<file path="config.mk">
export PLATFORM = asap7
export DESIGN_NAME = fifo_reader
export DESIGN_NICKNAME = d
export VERILOG_FILES = /design/src/rtl/fifo_pkg.sv /design/src/rtl/fifo_rd_skid.sv /design/src/rtl/fifo_reader.sv
export SDC_FILE = /design/constraint.sdc
export NUM_CORES = 1
export LEC_CHECK = 0
export BUFFER_PORTS_ARGS = -buffer_cell BUFx2_ASAP7_75t_R
export CORE_MARGIN = 1
export CORE_UTILIZATION = 50
export CORNER = WC
export DETAILED_ROUTE_END_ITERATION = 8
export PLACE_DENSITY = 0.77
export SLEW_MARGIN = 20
export SYNTH_ARGS = -nofsm -noshare
export SYNTH_HDL_FRONTEND = slang
export SYNTH_SLANG_ARGS = --single-unit
</file>
<file path="constraint.sdc">
# times in ps, capacitances in fF
create_clock -name clk -period 1300 [get_ports clk]
set_input_delay 260 -clock clk [delete_from_list [all_inputs] [get_ports clk]]
set_output_delay 260 -clock clk [all_outputs]
set_load 0.5 [all_outputs]
</file>
<file path="src/rtl/fifo_pkg.sv">
`default_nettype none
// ============================================================================
// Module      : fifo_pkg
// Description : Shared sizing constants and reader FSM state encoding for
//               the FIFO block and its burst reader.
// Revision    : 1.0 - initial release
// ============================================================================
package fifo_pkg;

  localparam int WIDTH = 8;
  localparam int DEPTH = 16;
  localparam int BIT   = $clog2(DEPTH);

  typedef enum logic [1:0] {
    ST_IDLE  = 2'd0,
    ST_RUN   = 2'd1,
    ST_DRAIN = 2'd2,
    ST_DONE  = 2'd3
  } rd_state_t;

endpackage
`default_nettype wire

</file>
<file path="src/rtl/fifo_rd_skid.sv">
`default_nettype none
// ============================================================================
// Module      : fifo_rd_skid
// Description : Two-entry output buffer between the FIFO read port and the
//               downstream valid/ready interface. Captures returned read
//               data, pops on transfer, exposes occupancy and head word.
// Revision    : 1.0 - initial release
// ============================================================================
module fifo_rd_skid #(
  parameter int WIDTH = 8
) (
  input  logic             clk,
  input  logic             rst,
  input  logic             push,
  input  logic [WIDTH-1:0] push_data,
  input  logic             pop,
  output logic [1:0]       occupancy,
  output logic             valid,
  output logic [WIDTH-1:0] head_data
);

  logic [WIDTH-1:0] mem_q [2];
  logic [WIDTH-1:0] mem_d [2];
  logic             wr_ptr_q, wr_ptr_d;
  logic             rd_ptr_q, rd_ptr_d;
  logic [1:0]       occ_q, occ_d;
  logic             pop_ok;

  // A pop only takes effect when a word is actually held.
  assign pop_ok = pop & (occ_q != 2'd0);

  // Next-state for storage, pointers and occupancy; push and pop may coincide
  // and then occupancy is unchanged while the two pointers both advance.
  always_comb begin
    mem_d    = mem_q;
    wr_ptr_d = wr_ptr_q;
    rd_ptr_d = rd_ptr_q;
    if (push) begin
      mem_d[wr_ptr_q] = push_data;
      wr_ptr_d        = ~wr_ptr_q;
    end
    if (pop_ok) begin
      rd_ptr_d = ~rd_ptr_q;
    end
    occ_d = occ_q + {1'b0, push} - {1'b0, pop_ok};
  end

  // State registers; clearing storage keeps head_data at zero in reset.
  always_ff @(posedge clk or negedge rst) begin
    if (!rst) begin
      mem_q[0] <= '0;
      mem_q[1] <= '0;
      wr_ptr_q <= 1'b0;
      rd_ptr_q <= 1'b0;
      occ_q    <= 2'd0;
    end else begin
      mem_q    <= mem_d;
      wr_ptr_q <= wr_ptr_d;
      rd_ptr_q <= rd_ptr_d;
      occ_q    <= occ_d;
    end
  end

  assign occupancy = occ_q;
  assign valid     = (occ_q != 2'd0);
  assign head_data = mem_q[rd_ptr_q];

endmodule
`default_nettype wire

</file>
<file path="src/rtl/fifo_reader.sv">
`default_nettype none
// ============================================================================
// Module      : fifo_reader
// Description : Burst reader. On start, issues up to len reads to a FIFO with
//               one-cycle read latency and forwards the words downstream over
//               a valid/ready interface through a two-entry buffer.
// Revision    : 1.0 - initial release
// ============================================================================
module fifo_reader #(
  parameter int WIDTH = fifo_pkg::WIDTH,
  parameter int DEPTH = fifo_pkg::DEPTH,
  parameter int BIT   = fifo_pkg::BIT
) (
  input  logic             clk,
  input  logic             rst,
  input  logic             start,
  input  logic [BIT:0]     len,
  input  logic             fifoempty,
  input  logic [WIDTH-1:0] fifo_dout,
  output logic             re,
  output logic             m_valid,
  output logic [WIDTH-1:0] m_data,
  input  logic             m_ready,
  output logic             busy,
  output logic             done,
  output logic [BIT:0]     count
);

  import fifo_pkg::*;

  localparam logic [BIT:0] MAX_LEN = (BIT+1)'(DEPTH);

  rd_state_t    state_q, state_d;
  logic [BIT:0] len_q, len_d;
  logic [BIT:0] issued_q, issued_d;
  logic [BIT:0] count_q, count_d;
  logic         inflight_q, inflight_d;
  logic         busy_q, busy_d;
  logic         done_q, done_d;

  logic [BIT:0] len_eff;
  logic [1:0]   occ;
  logic [1:0]   occ_after_pop;
  logic         xfer;

  // Requests beyond the attached FIFO depth are clamped to a full burst.
  assign len_eff = (len > MAX_LEN) ? MAX_LEN : len;

  assign xfer          = m_valid & m_ready;
  // Counting this cycle's pop as already freed lets a read issue into the
  // slot being vacated, which is what sustains one word per cycle.
  assign occ_after_pop = occ - {1'b0, xfer};

  // Read enable: only while running, FIFO has data, burst not fully issued,
  // and the buffer can absorb the word once it returns.
  assign re = (state_q == ST_RUN) && !fifoempty && (issued_q < len_q) &&
              ((occ_after_pop + {1'b0, inflight_q}) < 2'd2);

  fifo_rd_skid #(
    .WIDTH (WIDTH)
  ) u_skid (
    .clk       (clk),
    .rst       (rst),
    .push      (inflight_q),
    .push_data (fifo_dout),
    .pop       (xfer),
    .occupancy (occ),
    .valid     (m_valid),
    .head_data (m_data)
  );

  // FSM transitions, burst counters and next values of the status outputs.
  always_comb begin
    state_d    = state_q;
    len_d      = len_q;
    issued_d   = issued_q;
    count_d    = count_q;
    inflight_d = re;
    if (xfer) begin
      count_d = count_q + (BIT+1)'(1);
    end
    case (state_q)
      ST_IDLE: begin
        if (start) begin
          len_d    = len_eff;
          issued_d = '0;
          count_d  = '0;
          state_d  = (len_eff == '0) ? ST_DONE : ST_RUN;
        end
      end
      ST_RUN: begin
        if (re) begin
          issued_d = issued_q + (BIT+1)'(1);
        end
        if (issued_d == len_q) begin
          state_d = ST_DRAIN;
        end
      end
      ST_DRAIN: begin
        if (!inflight_q && (occ == 2'd0)) begin
          state_d = ST_DONE;
        end
      end
      ST_DONE: begin
        state_d = ST_IDLE;
      end
      default: begin
        state_d = ST_IDLE;
      end
    endcase
    busy_d = (state_d != ST_IDLE);
    done_d = (state_d == ST_DONE);
  end

  // Single state register for the FSM, counters and registered status.
  always_ff @(posedge clk or negedge rst) begin
    if (!rst) begin
      state_q    <= ST_IDLE;
      len_q      <= '0;
      issued_q   <= '0;
      count_q    <= '0;
      inflight_q <= 1'b0;
      busy_q     <= 1'b0;
      done_q     <= 1'b0;
    end else begin
      state_q    <= state_d;
      len_q      <= len_d;
      issued_q   <= issued_d;
      count_q    <= count_d;
      inflight_q <= inflight_d;
      busy_q     <= busy_d;
      done_q     <= done_d;
    end
  end

  assign busy  = busy_q;
  assign done  = done_q;
  assign count = count_q;

endmodule
`default_nettype wire

</file>
### Yosys cells after proc, flatten, opt, wreduce, memory -nomap -nowiden

Index checks and enable logic that the tools add are counted.

| cells by class | value |
|---|---|
| $lt $le $gt $ge | 6 |
| reduce and logical (&&, ||, !) cells | 15 |
| eq/ne operators | 6 |
| mux-type cells | 19 |
| add/sub/neg operators | 6 |
| bitwise gates (word level) | 6 |

Operators with widths:

| cell | number |
|---|---|
| $mux W5 | 7 |
| $mux W8 | 4 |
| $bwmux W16 | 1 |
| $add A5 B1 Y5 const B | 2 |
| $pmux W5 S2 | 1 |
| $demux W8 S1 | 1 |
| $mux W2 | 4 |
| $pmux W2 S4 | 1 |
| $eq A2 B2 Y1 const B | 3 |
| $reduce_bool A2 Y1 | 3 |
| $eq A5 B5 Y1 | 1 |
| $gt A5 B5 Y1 const B | 1 |
| $logic_and A1 B1 Y1 | 5 |
| $logic_not A5 Y1 | 1 |
| $lt A5 B5 Y1 | 1 |
| $add A2 B1 Y2 | 2 |
| $ge A2 B2 Y1 const B | 2 |
| $logic_not A2 Y1 | 2 |
| $not A1 Y2 | 2 |
| $reduce_and A2 Y1 | 2 |
| $sub A2 B1 Y2 | 2 |
| $and A1 B1 Y1 | 2 |
| $eq A2 B1 Y1 const B | 1 |
| $logic_not A1 Y1 | 2 |
| other kinds (4) | 5 |

| word-level totals | value |
|---|---|
| bits in registers | 40 |

### Logic depth before layout (Yosys ltp)

Gate-level depths: netlist of run 1.

| depth | value |
|---|---|
| depth in word-level cells | 12 |
| mapped depth | 9 |
| gate-level depth less buffers | 8 |

### Cells and area by module

A second synthesis of run 1 with hierarchy kept.

| unflattened totals | value |
|---|---|
| cells, all modules | 237 |
| area, all modules | 33.417 um^2 |

Modules (own cells, without submodules):

| module | seq. area each (um^2) | cells an instance | times used | area an instance (um^2) |
|---|---|---|---|---|
| fifo_reader | 7.582 | 137 | 1 | 18.604 |
| fifo_rd_skid | 7.582 | 100 | 1 | 14.813 |

### Least setup slack after synthesis of run 1

No wires, ideal clock.

| timing path | value |
|---|---|
| path type | input -> output |
| start point | input port m_ready |
| end point | output port re |
| setup slack | 537.6 ps |
| arrival time | 502.4 ps |
| stages on the path | 7 |
| data required time | 1040.0 ps |
| path through | BUFx3 -> OR4x1 -> OA211x2 -> BUFx6f -> NOR3x1 -> NAND2x1 -> INVx1 |

| between the ends | value |
|---|---|
| longest elaborated chain between the ends | 5 |

Ends and longest elaborated chain:

| element | line | text |
|---|---|---|
| start, declared | fifo_reader.sv:23 | `input logic m_ready,` |
| $and A1 B1 Y1 | fifo_reader.sv:49 | `assign xfer = m_valid & m_ready;` |
| $sub A2 B1 Y2 | fifo_reader.sv:52 | `assign occ_after_pop = occ - {1'b0, xfer};` |
| $add A2 B1 Y2 | fifo_reader.sv:57 | `((occ_after_pop + {1'b0, inflight_q}) < 2'd2);` |
| $lt A2 B2 Y1 | fifo_reader.sv:57 |  |
| $logic_and A1 B1 Y1 | fifo_reader.sv:56 | `assign re = (state_q == ST_RUN) && !fifoempty && (issued_q < len_q) &&` |
| end, declared | fifo_reader.sv:20 | `output logic re,` |

No other way between the ends.

### Worst setup path in the final report of run 1

Ends and elaborated chain as after synthesis.

==> results_dict.tcl, run 1 <==
set metrics [dict create \
    yosysUniqueCellTypes 36 \
    dp_hpwl_um 410 \
    startpoint_type "input pin" \
    rrSetupSlack_ps 720 \
    top_level_ports 35 \
    clk_pin_slew_worst_paths_ps 56 \
    slowest_delay_ps 64 \
    drt_iter0_drc 58 \
    crit_path_cell_trace "BUFx2, OR4x1, OA211x2, NOR3x1, NAND2x1, INVx1, BUFx2" \
    criticalPathCategory "in -> out" \
    critical_path.slowest_cell "OA211x2" \
    max_freq_mhz 1260 \
    cts_buffers 5 \
    ir_drop_v 0.000806 \
    cts_tree "built" \
    p_leak_nw 354 \
    synth_top_cell_by_area "DFFASRHQNx1" \
    ys_async_sr_fraction 1.00 \
    syn-instance-count 233 \
    hold_start "u_skid.mem_q[5]$_DFFE_PN0P_" \
    grt_pass1_wl_um 897 \
    slew_headroom 0.264 \
    row_count 29 \
    portBuffers 34 \
    die_width_um 10.1 \
    grt_overflow 0 \
    critPathMostFrequentCell "BUFx2" \
    start_util 0.522 \
    grt_usage 0.0689 \
    seqCellArea_um2 15.2 \
    ant_nets 0 \
    multi_input_area_um2 15.2 \
    run_status "finished, final reports clean" \
    yosys.area.top_type_share 0.458 \
    vias 2207 \
    whs_path_depth 2 \
    rsz0062_at_grt "no" \
    r2r-end "state_q[1]$_DFF_PN0_" \
    hold-worst-slack_ps 104 \
    critPathArrivalTime_ps 534 \
    synth_ff_type "DFFASRHQNx1" \
    worst_slew_pin_slew_ps 235 \
    critical_path_depth 7 \
    drc 0 \
    fill_cells 368 \
    crit_family "simple AND/OR/NAND/NOR gates" \
    yosys_register_bits 40 \
    area_delta_synth_final_pct 17.1 \
    grt_pass1_vias 2094 \
    diodes 0 \
    crit_start "m_ready" \
    fin_crit_ps 794 \
    vias_per_cell 6.10 \
    gp_congestion 0.558 \
    die_area_um2 103 \
    whs_endpoint "u_skid.mem_q[5]$_DFFE_PN0P_" \
    drive_gt1_frac 0.293 \
    post-route-util 0.611 \
    cts_root_buf "BUFx2" \
    synth_top_cells_by_count "DFFASRHQNx1, INVx1, AO21x1, NOR2x1, NAND2x1" \
    cts_max_level 2 \
    ys_seq_area_frac 0.458 \
    synthesis.area_um2 33.1 \
    clk_latency_ps 81 \
    fin_skew_ps 9.31 \
    syn_area_per_cell_um2 0.142 \
    first_pass_iters 3 \
    cts_buffer_depth 2 \
    core_um2 63.4 \
    placed_cells 354 \
    powerDensity_mw_per_mm2 3680 \
    hold_viol 0 \
    cts_hold_buf 0 \
    path_buf_inv 3 \
    synth_most_common_cell "DFFASRHQNx1" \
    reg2reg_depth 7 \
    finalSetupViolCount 0 \
    postCtsSetupBuffers 0 \
    drt-total-wl_um 531 \
    worstPathRequired_ps 1040 \
    maxCapViolCount 0 \
    timing.rr.start "inflight_q$_DFF_PN0_" \
    timing.final.crit_share 0.610 \
    crit_path_max_fanout 6 \
    synthTopCellsByArea "DFFASRHQNx1, AO21x1, OA21x2, NOR2x1, NAND2x1" \
    die_h_um 10.1 \
    endpoint_kind "primary output" \
    finalMaxSlewViolations 0 \
    post_drt_wl_per_cell_um 1.47 \
    min_path_type "reg -> reg" \
    synth_warnings 1 \
    setup_tns_ps 0 \
    cts_resized 0 \
    final_cells 362 \
    grt_start_max_net_pins 18 \
    nets 321 \
    numClockSinks 40 \
]
-- sequential cells by signal, summed over array words and instances, names as in the netlist --
name,count
done,1
state_q,2
inflight_q,1
u_skid.mem_q,16
u_skid.wr_ptr_q,1
issued_q,5
busy,1
u_skid.rd_ptr_q,1
u_skid.occupancy,2
len_q,5
count,5
-- worst min-delay path: cells and delay by family, from the launching register on --
kind                   cells  cell delay, ps
AO/OA/AOI/OAI              1              35
flip-flops                 1              86
buffers and inverters      1              16
-- cell usage in the layout (no fill, tap or decap), drive strengths merged --
master and n:
BUF 43, DFFASRHQN 40, TIEHI 40, INV 34
AO21 29, NOR2 18, NAND2 17, OA21 16
AND3 11, OR3 8, XNOR2 8, AND2 6
OAI21 5, OR4 4, XOR2 4, AOI21 3
OR5 3, AND4 3, OA211 2, AOI22 2
AO32 2, NOR3 1, AO211 1, AO31 1
AO22 1, AND5 1, OR2 1
-- cell type report --
type | count | share of cell area
sequential | 40 | 0.391
timing repair buffer | 36 | 0.0730
multi-input combinational | 147 | 0.392
tie | 40 | 0.0451
tap | 58 | 0.0436
clock inverter | 1 | 0.00226
inverter | 33 | 0.0372
clock buffer | 7 | 0.0158
-- routing by layer --
layer,global-route usage,wire [um],vias up
M1,-,-,870
M2,0.155,203,1202
M3,0.131,249,113
M4,0.0223,54,22
M5,0.0313,24,0
M6,0,0,0
M7,0,0,-
-- stage by stage --
step	worst slack [ps]	area (um2)	power, mW
finish	506	38.8	0.143
floorplan	538	34.8	0.117
CTS	508	38.8	0.143
detailed placement	509	38.1	0.128
global route	497	38.8	0.149
global placement	511	37.7	0.127
-- report_power, final --
group	leakage [nW]	total, mW	internal (mW)	switching (mW)
Combinational	257	0.0708	0.0409	0.0297
Sequential	87.1	0.0563	0.0416	0.0147
Clock	10.4	0.0154	0.00601	0.00938
-- logic make-up (layout without fill, tap and decap cells) --
logic type,after synthesis,after routing,share of synthesized area
AND/OR/NAND/NOR,73,73,0.204
XOR/XNOR,12,12,0.0586
AO/OA/AOI/OAI,62,62,0.196
buffers and inverters,45,77,0.0815
flip-flops,40,40,0.458
other,1,40,0.00132
-- worst max-delay path by stage --
stage                     end
after detailed placement   re
after global routing       re
after floorplan            re
final                      re
after CTS                  re
after global placement     re
No activity file was read; power rests on OpenSTA's default activity.
==> run 2, diff against run 1 <==
--- a/config.mk
+++ b/config.mk
@@ -10,7 +10,7 @@
 export CORE_UTILIZATION = 50
 export CORNER = WC
 export DETAILED_ROUTE_END_ITERATION = 8
-export PLACE_DENSITY = 0.77
+export PLACE_DENSITY = 0.8
 export SLEW_MARGIN = 20
 export SYNTH_ARGS = -nofsm -noshare
 export SYNTH_HDL_FRONTEND = slang
==> constraint.sdc (replaced) <==
# times in ps, capacitances in fF
create_clock -name clk -period 640 [get_ports clk]
set_input_delay 128 -clock clk [delete_from_list [all_inputs] [get_ports clk]]
set_output_delay 128 -clock clk [all_outputs]
set_load 0.5 [all_outputs]
==> run 2 against run 1 <==
Against the previous run:
- total power is 100% higher
- global-route usage rose by 0.16 points
- die area did not move
- sequential share of layout area rose by 0.10 points
- critical path depth unchanged
- clock skew fell by 1.4 ps
- final cell count is 0.28% higher
- worst hold slack lost 49 ps
- non-clock buffer count grew 2
- clock-buffer cell count down 1
- first-iteration DRC count is 43% lower
- clock power grew 96%
==> results_dict.tcl, run 2 (same netlist as run 1, synthesis figures left out) <==
set metrics [dict create \
    run_status "finished, final reports clean" \
    portBuffers 34 \
    finalMaxSlewViolations 0 \
    r2r-end "state_q[1]$_DFF_PN0_" \
    rsz0062_at_grt "no" \
    reg2reg_depth 7 \
    startpoint_type "flop" \
    slowest_delay_ps 114 \
    cts_buffers 5 \
    cts_root_buf "BUFx2" \
    criticalPathCategory "reg -> out" \
    slew_headroom 0.275 \
    path_buf_inv 3 \
    diodes 0 \
    p_leak_nw 352 \
    row_count 29 \
    rrSetupSlack_ps 71 \
    dp_slack_ps 44.4 \
    layout_common_cells "BUFx2, DFFASRHQNx1, TIEHIx1" \
    min_path_type "in -> async" \
    drc 0 \
    finalSetupViolCount 0 \
    gp_congestion 0.551 \
    drt_iter0_drc 33 \
    first_pass_iters 2 \
    final_cell_area_um2 38.7 \
    vias 2238 \
    grt_start_max_net_pins 22 \
    cts_tree "built" \
    cts_hold_buf 0 \
    cts_max_level 2 \
    drt-total-wl_um 545 \
    drt-m2-wl_um 200 \
    maxCapViolCount 0 \
    grt_pass1_wl_um 909 \
    critPathArrivalTime_ps 463 \
    die_area_um2 103 \
    grt_usage 0.0705 \
    crit_path_cell_trace "INVx1, AO22x1, AO21x1, AO32x1, NAND2x1, INVx1, BUFx2" \
    worstPathRequired_ps 512 \
    mostFrequentLayoutCell "BUFx2" \
    hold_viol 0 \
    worst_slew_pin_slew_ps 232 \
    endpoint_kind "primary output" \
    placed_area_um2 38.0 \
    area_delta_synth_final_pct 16.8 \
    largest_register_ffs 16 \
    postCtsSetupBuffers 0 \
    cts_resized 0 \
    grt_overflow 0 \
    ir_drop_v 0.00172 \
    grt_pass1_vias 2117 \
    ant_nets 0 \
    critPathMostFrequentCell "INVx1" \
    vias_per_cell 6.17 \
    setup_tns_ps 0 \
    crit_family "compound AO/OA/AOI/OAI gates" \
    crit_path_max_fanout 5 \
    powerDensity_mw_per_mm2 7500 \
    top_register "u_skid.mem_q" \
    wl_m4_um 47 \
    post_drt_wl_per_cell_um 1.50 \
    wl_m3_um 267 \
    die_width_um 10.1 \
    post-route-util 0.609 \
    clk_pin_slew_worst_paths_ps 56 \
    cts_buffer_depth 2 \
    max_freq_mhz 1690 \
    clk_latency_ps 79 \
    fin_ws_ps 49.2 \
    nets 323 \
    drive_gt1_frac 0.295 \
    timing.final.crit_share 0.923 \
    top_level_ports 35 \
    start_util 0.522 \
    hold-worst-slack_ps 54.8 \
    dp_hpwl_um 426 \
    fin_skew_ps 7.92 \
    numClockSinks 40 \
    fin_crit_ps 591 \
    die_h_um 10.1 \
    core_um2 63.4 \
    critical_path.slowest_cell "DFFASRHQNx1" \
    timing.rr.start "u_skid.occupancy[0]$_DFF_PN0_" \
]
## run 2: changes by cell type in the layout (fill, tap and decap cells not counted), sizes merged
cell / before / now
BUF: 43 / 44
## run 2: worst reg2reg max path: cells and delay by family, from the launching register on
family,cells,stage delay [ps]
and+or+nand+nor,4,279
DFF,1,136
AOI/OAI and AO/OA,2,83
xor gates and xnor gates,1,40
## run 2: worst max-delay path by stage
| stage | from | endpoint | slack, ps | cells after the start |
|---|---|---|---|---|
| floorplan | m_ready | state_q[1]$_DFF_PN0_ | 48 | 9 |
| global placement | m_ready | state_q[1]$_DFF_PN0_ | 51 | 8 |
| CTS | issued_q[3]$_DFFE_PN0P_ | re | 46 | 6 |
| global route | len_q[3]$_DFFE_PN0P_ | re | 28 | 7 |
| finish | len_q[3]$_DFFE_PN0P_ | re | 49 | 7 |
| detailed placement | m_ready | state_q[1]$_DFF_PN0_ | 44 | 8 |
## run 2: layer usage
layer  part of all wire  vias to the layer above  global-route usage
M1                    -                      872                   -
M2                 0.37                     1227               0.153
M3                 0.49                      115               0.139
M4                0.086                       24              0.0207
M5                0.053                        0              0.0334
M6                    0                        0                   0
M7                    0                        -                   0
## run 2: cell type report
class                           instances  area [um2]
Multi-Input combinational cell        147        15.2
Sequential cell                        40        15.2
Fill cell                             366        24.8
Tap cell                               58        1.69
Inverter                               33        1.44
Clock buffer                            6       0.569
Timing Repair Buffer                   38        2.77
Clock inverter                          1      0.0875
Tie cell                               40        1.75
## run 2: metrics by stage
stage / power [mW] / instances
finish: 0.290 / 363
global route: 0.302 / 363
CTS: 0.291 / 363
detailed placement: 0.261 / 356
global placement: 0.258 / 356
floorplan: 0.238 / 272
## run 2: where the power goes
group | switching, mW | leakage [nW] | internal (mW)
sequential | 0.0273 | 87.1 | 0.0845
clock | 0.0182 | 10.4 | 0.0121
combinational | 0.0639 | 254 | 0.0836
==> run 3, diff against run 2 <==
--- a/config.mk
+++ b/config.mk
@@ -6,9 +6,10 @@
 export NUM_CORES = 1
 export LEC_CHECK = 0
 export BUFFER_PORTS_ARGS = -buffer_cell BUFx2_ASAP7_75t_R
-export CORE_MARGIN = 1
+export CORE_MARGIN = 2.5
 export CORE_UTILIZATION = 50
 export CORNER = WC
+export CTS_CLUSTER_DIAMETER = 5
 export DETAILED_ROUTE_END_ITERATION = 8
 export PLACE_DENSITY = 0.8
 export SLEW_MARGIN = 20
==> run 3 against run 2 <==
Against the previous run:
- utilization grew 0.48 points
- register-to-register slack gained 5 ps
- total power is essentially flat
- design area grew 0.11%
- non-clock buffer count is the same
- clock power is essentially flat
- largest cell class unchanged
- via count shrank 2.4%
- final cell count grew 0.28%
- global-route usage shrank 2.9 points
- critical path depth shrank 1
- first-iteration DRC count grew to 3.0 times the previous value
- clock skew shrank 0.70 ps
==> results_dict.tcl, run 3 (same netlist as run 1, synthesis figures left out) <==
set metrics [dict create \
    run_status "finished, final reports clean" \
    layout_common_cells "BUFx2, DFFASRHQNx1, TIEHIx1" \
    fin_crit_ps 599 \
    cts_resized 0 \
    hold-worst-slack_ps 66.8 \
    gp_congestion 0.538 \
    start_util 0.525 \
    finalMaxSlewViolations 0 \
    row_count 29 \
    p_leak_nw 352 \
    drive_gt1_frac 0.297 \
    numClockSinks 40 \
    grt_overflow 0 \
    clk_pin_slew_worst_paths_ps 54 \
    fin_ws_ps 41.2 \
    nets 323 \
    die_h_um 13.1 \
    rsz0062_at_grt "no" \
    rrSetupSlack_ps 77 \
    top_level_ports 35 \
    portBuffers 34 \
    die_area_um2 173 \
    startpoint_type "flop" \
    grt_pass1_vias 2040 \
    drt_iter0_drc 99 \
    clk_latency_ps 80 \
    diodes 0 \
    setup_tns_ps 0 \
    cts_buffers 5 \
    pwr-share-clk 0.105 \
    area_delta_synth_final_pct 17.0 \
    wl_m4_um 53 \
    timing.final.crit_share 0.936 \
    ant_nets 0 \
    maxCapViolCount 0 \
    cts_max_level 2 \
    critPathArrivalTime_ps 471 \
    min_path_type "in -> async" \
    cts_hold_buf 0 \
    post_drt_wl_per_cell_um 1.62 \
    drt-m2-wl_um 215 \
    switching_power_uw 109 \
    cts_root_buf "BUFx2" \
    drt-total-wl_um 591 \
    multi_input_area_um2 15.2 \
    powerDensity_mw_per_mm2 7490 \
    swShare 0.377 \
    hold_viol 0 \
    largest_register_ffs 16 \
    vias_per_cell 6.00 \
    slew_headroom 0.278 \
    fill_cells 367 \
    timing.rr.start "u_skid.occupancy[0]$_DFF_PN0_" \
    pwr-share-seq 0.384 \
    vias 2185 \
    dp_hpwl_um 472 \
    fin_skew_ps 7.22 \
    core_um2 63.0 \
    die_width_um 13.1 \
    endpoint_kind "primary output" \
    finalSetupViolCount 0 \
    seqCellArea_um2 15.2 \
    ir_drop_v 0.00160 \
    dp_slack_ps 45.2 \
    mostFrequentLayoutCell "BUFx2" \
    crit_start "issued_q[0]$_DFFE_PN0P_" \
    cts_buffer_depth 2 \
    criticalPathCategory "reg -> out" \
    grt_usage 0.0418 \
    crit_path_max_fanout 9 \
    top_register "u_skid.mem_q" \
    first_pass_iters 3 \
    drc 0 \
    grt_start_max_net_pins 27 \
    worst_slew_pin_slew_ps 231 \
    postCtsSetupBuffers 0 \
    combPwrFrac 0.510 \
    cts_tree "built" \
    wl_m3_um 282 \
    max_freq_mhz 1670 \
    grt_pass1_wl_um 950 \
    p_int_uw 180 \
    worstPathRequired_ps 512 \
]
## run 3: final cells by class
| cell class | instances | area share |
|---|---|---|
| flip-flops and latches | 40 | 0.392 |
| clock buffers | 7 | 0.0158 |
| clock inverters | 1 | 0.00226 |
| repair buffers | 38 | 0.0716 |
| well taps | 58 | 0.0437 |
| inverters | 33 | 0.0373 |
| tie cells | 40 | 0.0452 |
| multi-input cells | 147 | 0.392 |
## run 3: worst max-delay path, cell delays in order (launching register included)
cell and delay, ps:
DFFASRHQNx1 145, AO21x1 48, AO21x1 38, AO32x1 67, NAND2x1 31, INVx1 26
BUFx2 34
## run 3: layer usage
layer,up-vias,global-route usage,part of all wire
M6,0,0,0
M4,26,0.0185,0.090
M3,93,0.0808,0.48
M5,0,0.0236,0.066
M1,874,-,-
M2,1192,0.0814,0.36
M7,-,0,0
## run 3: worst paths after layout
path,end,depth (start not counted)
worst max-delay path,re,6
worst min-delay path,issued_q[0]$_DFFE_PN0P_,1
worst max register to register,state_q[1]$_DFF_PN0_,7
worst min register to register,issued_q[4]$_DFFE_PN0P_,1
max in group asynchronous,u_skid.occupancy[1]$_DFF_PN0_,2
min in group clk,u_skid.mem_q[2]$_DFFE_PN0P_,2
## run 3: per-stage QoR
step / std cells / instance area (um2) / util / power (mW)
global placement: 356 / 38.0 / 0.603 / 0.260
finish: 364 / 38.7 / 0.614 / 0.290
CTS: 364 / 38.7 / 0.614 / 0.292
floorplan: 272 / 34.8 / - / 0.238
detailed placement: 356 / 38.0 / 0.603 / 0.262
global route: 364 / 38.7 / 0.614 / 0.303
## run 3: power by group through the flow
stage	logic (mW)	clock network, mW	registers (mW)
CTS	0.149	0.0311	0.111
finish	0.148	0.0305	0.111
detailed placement	0.149	0	0.113
global route	0.157	0.0328	0.114
floorplan	0.134	0	0.104
global placement	0.147	0	0.113
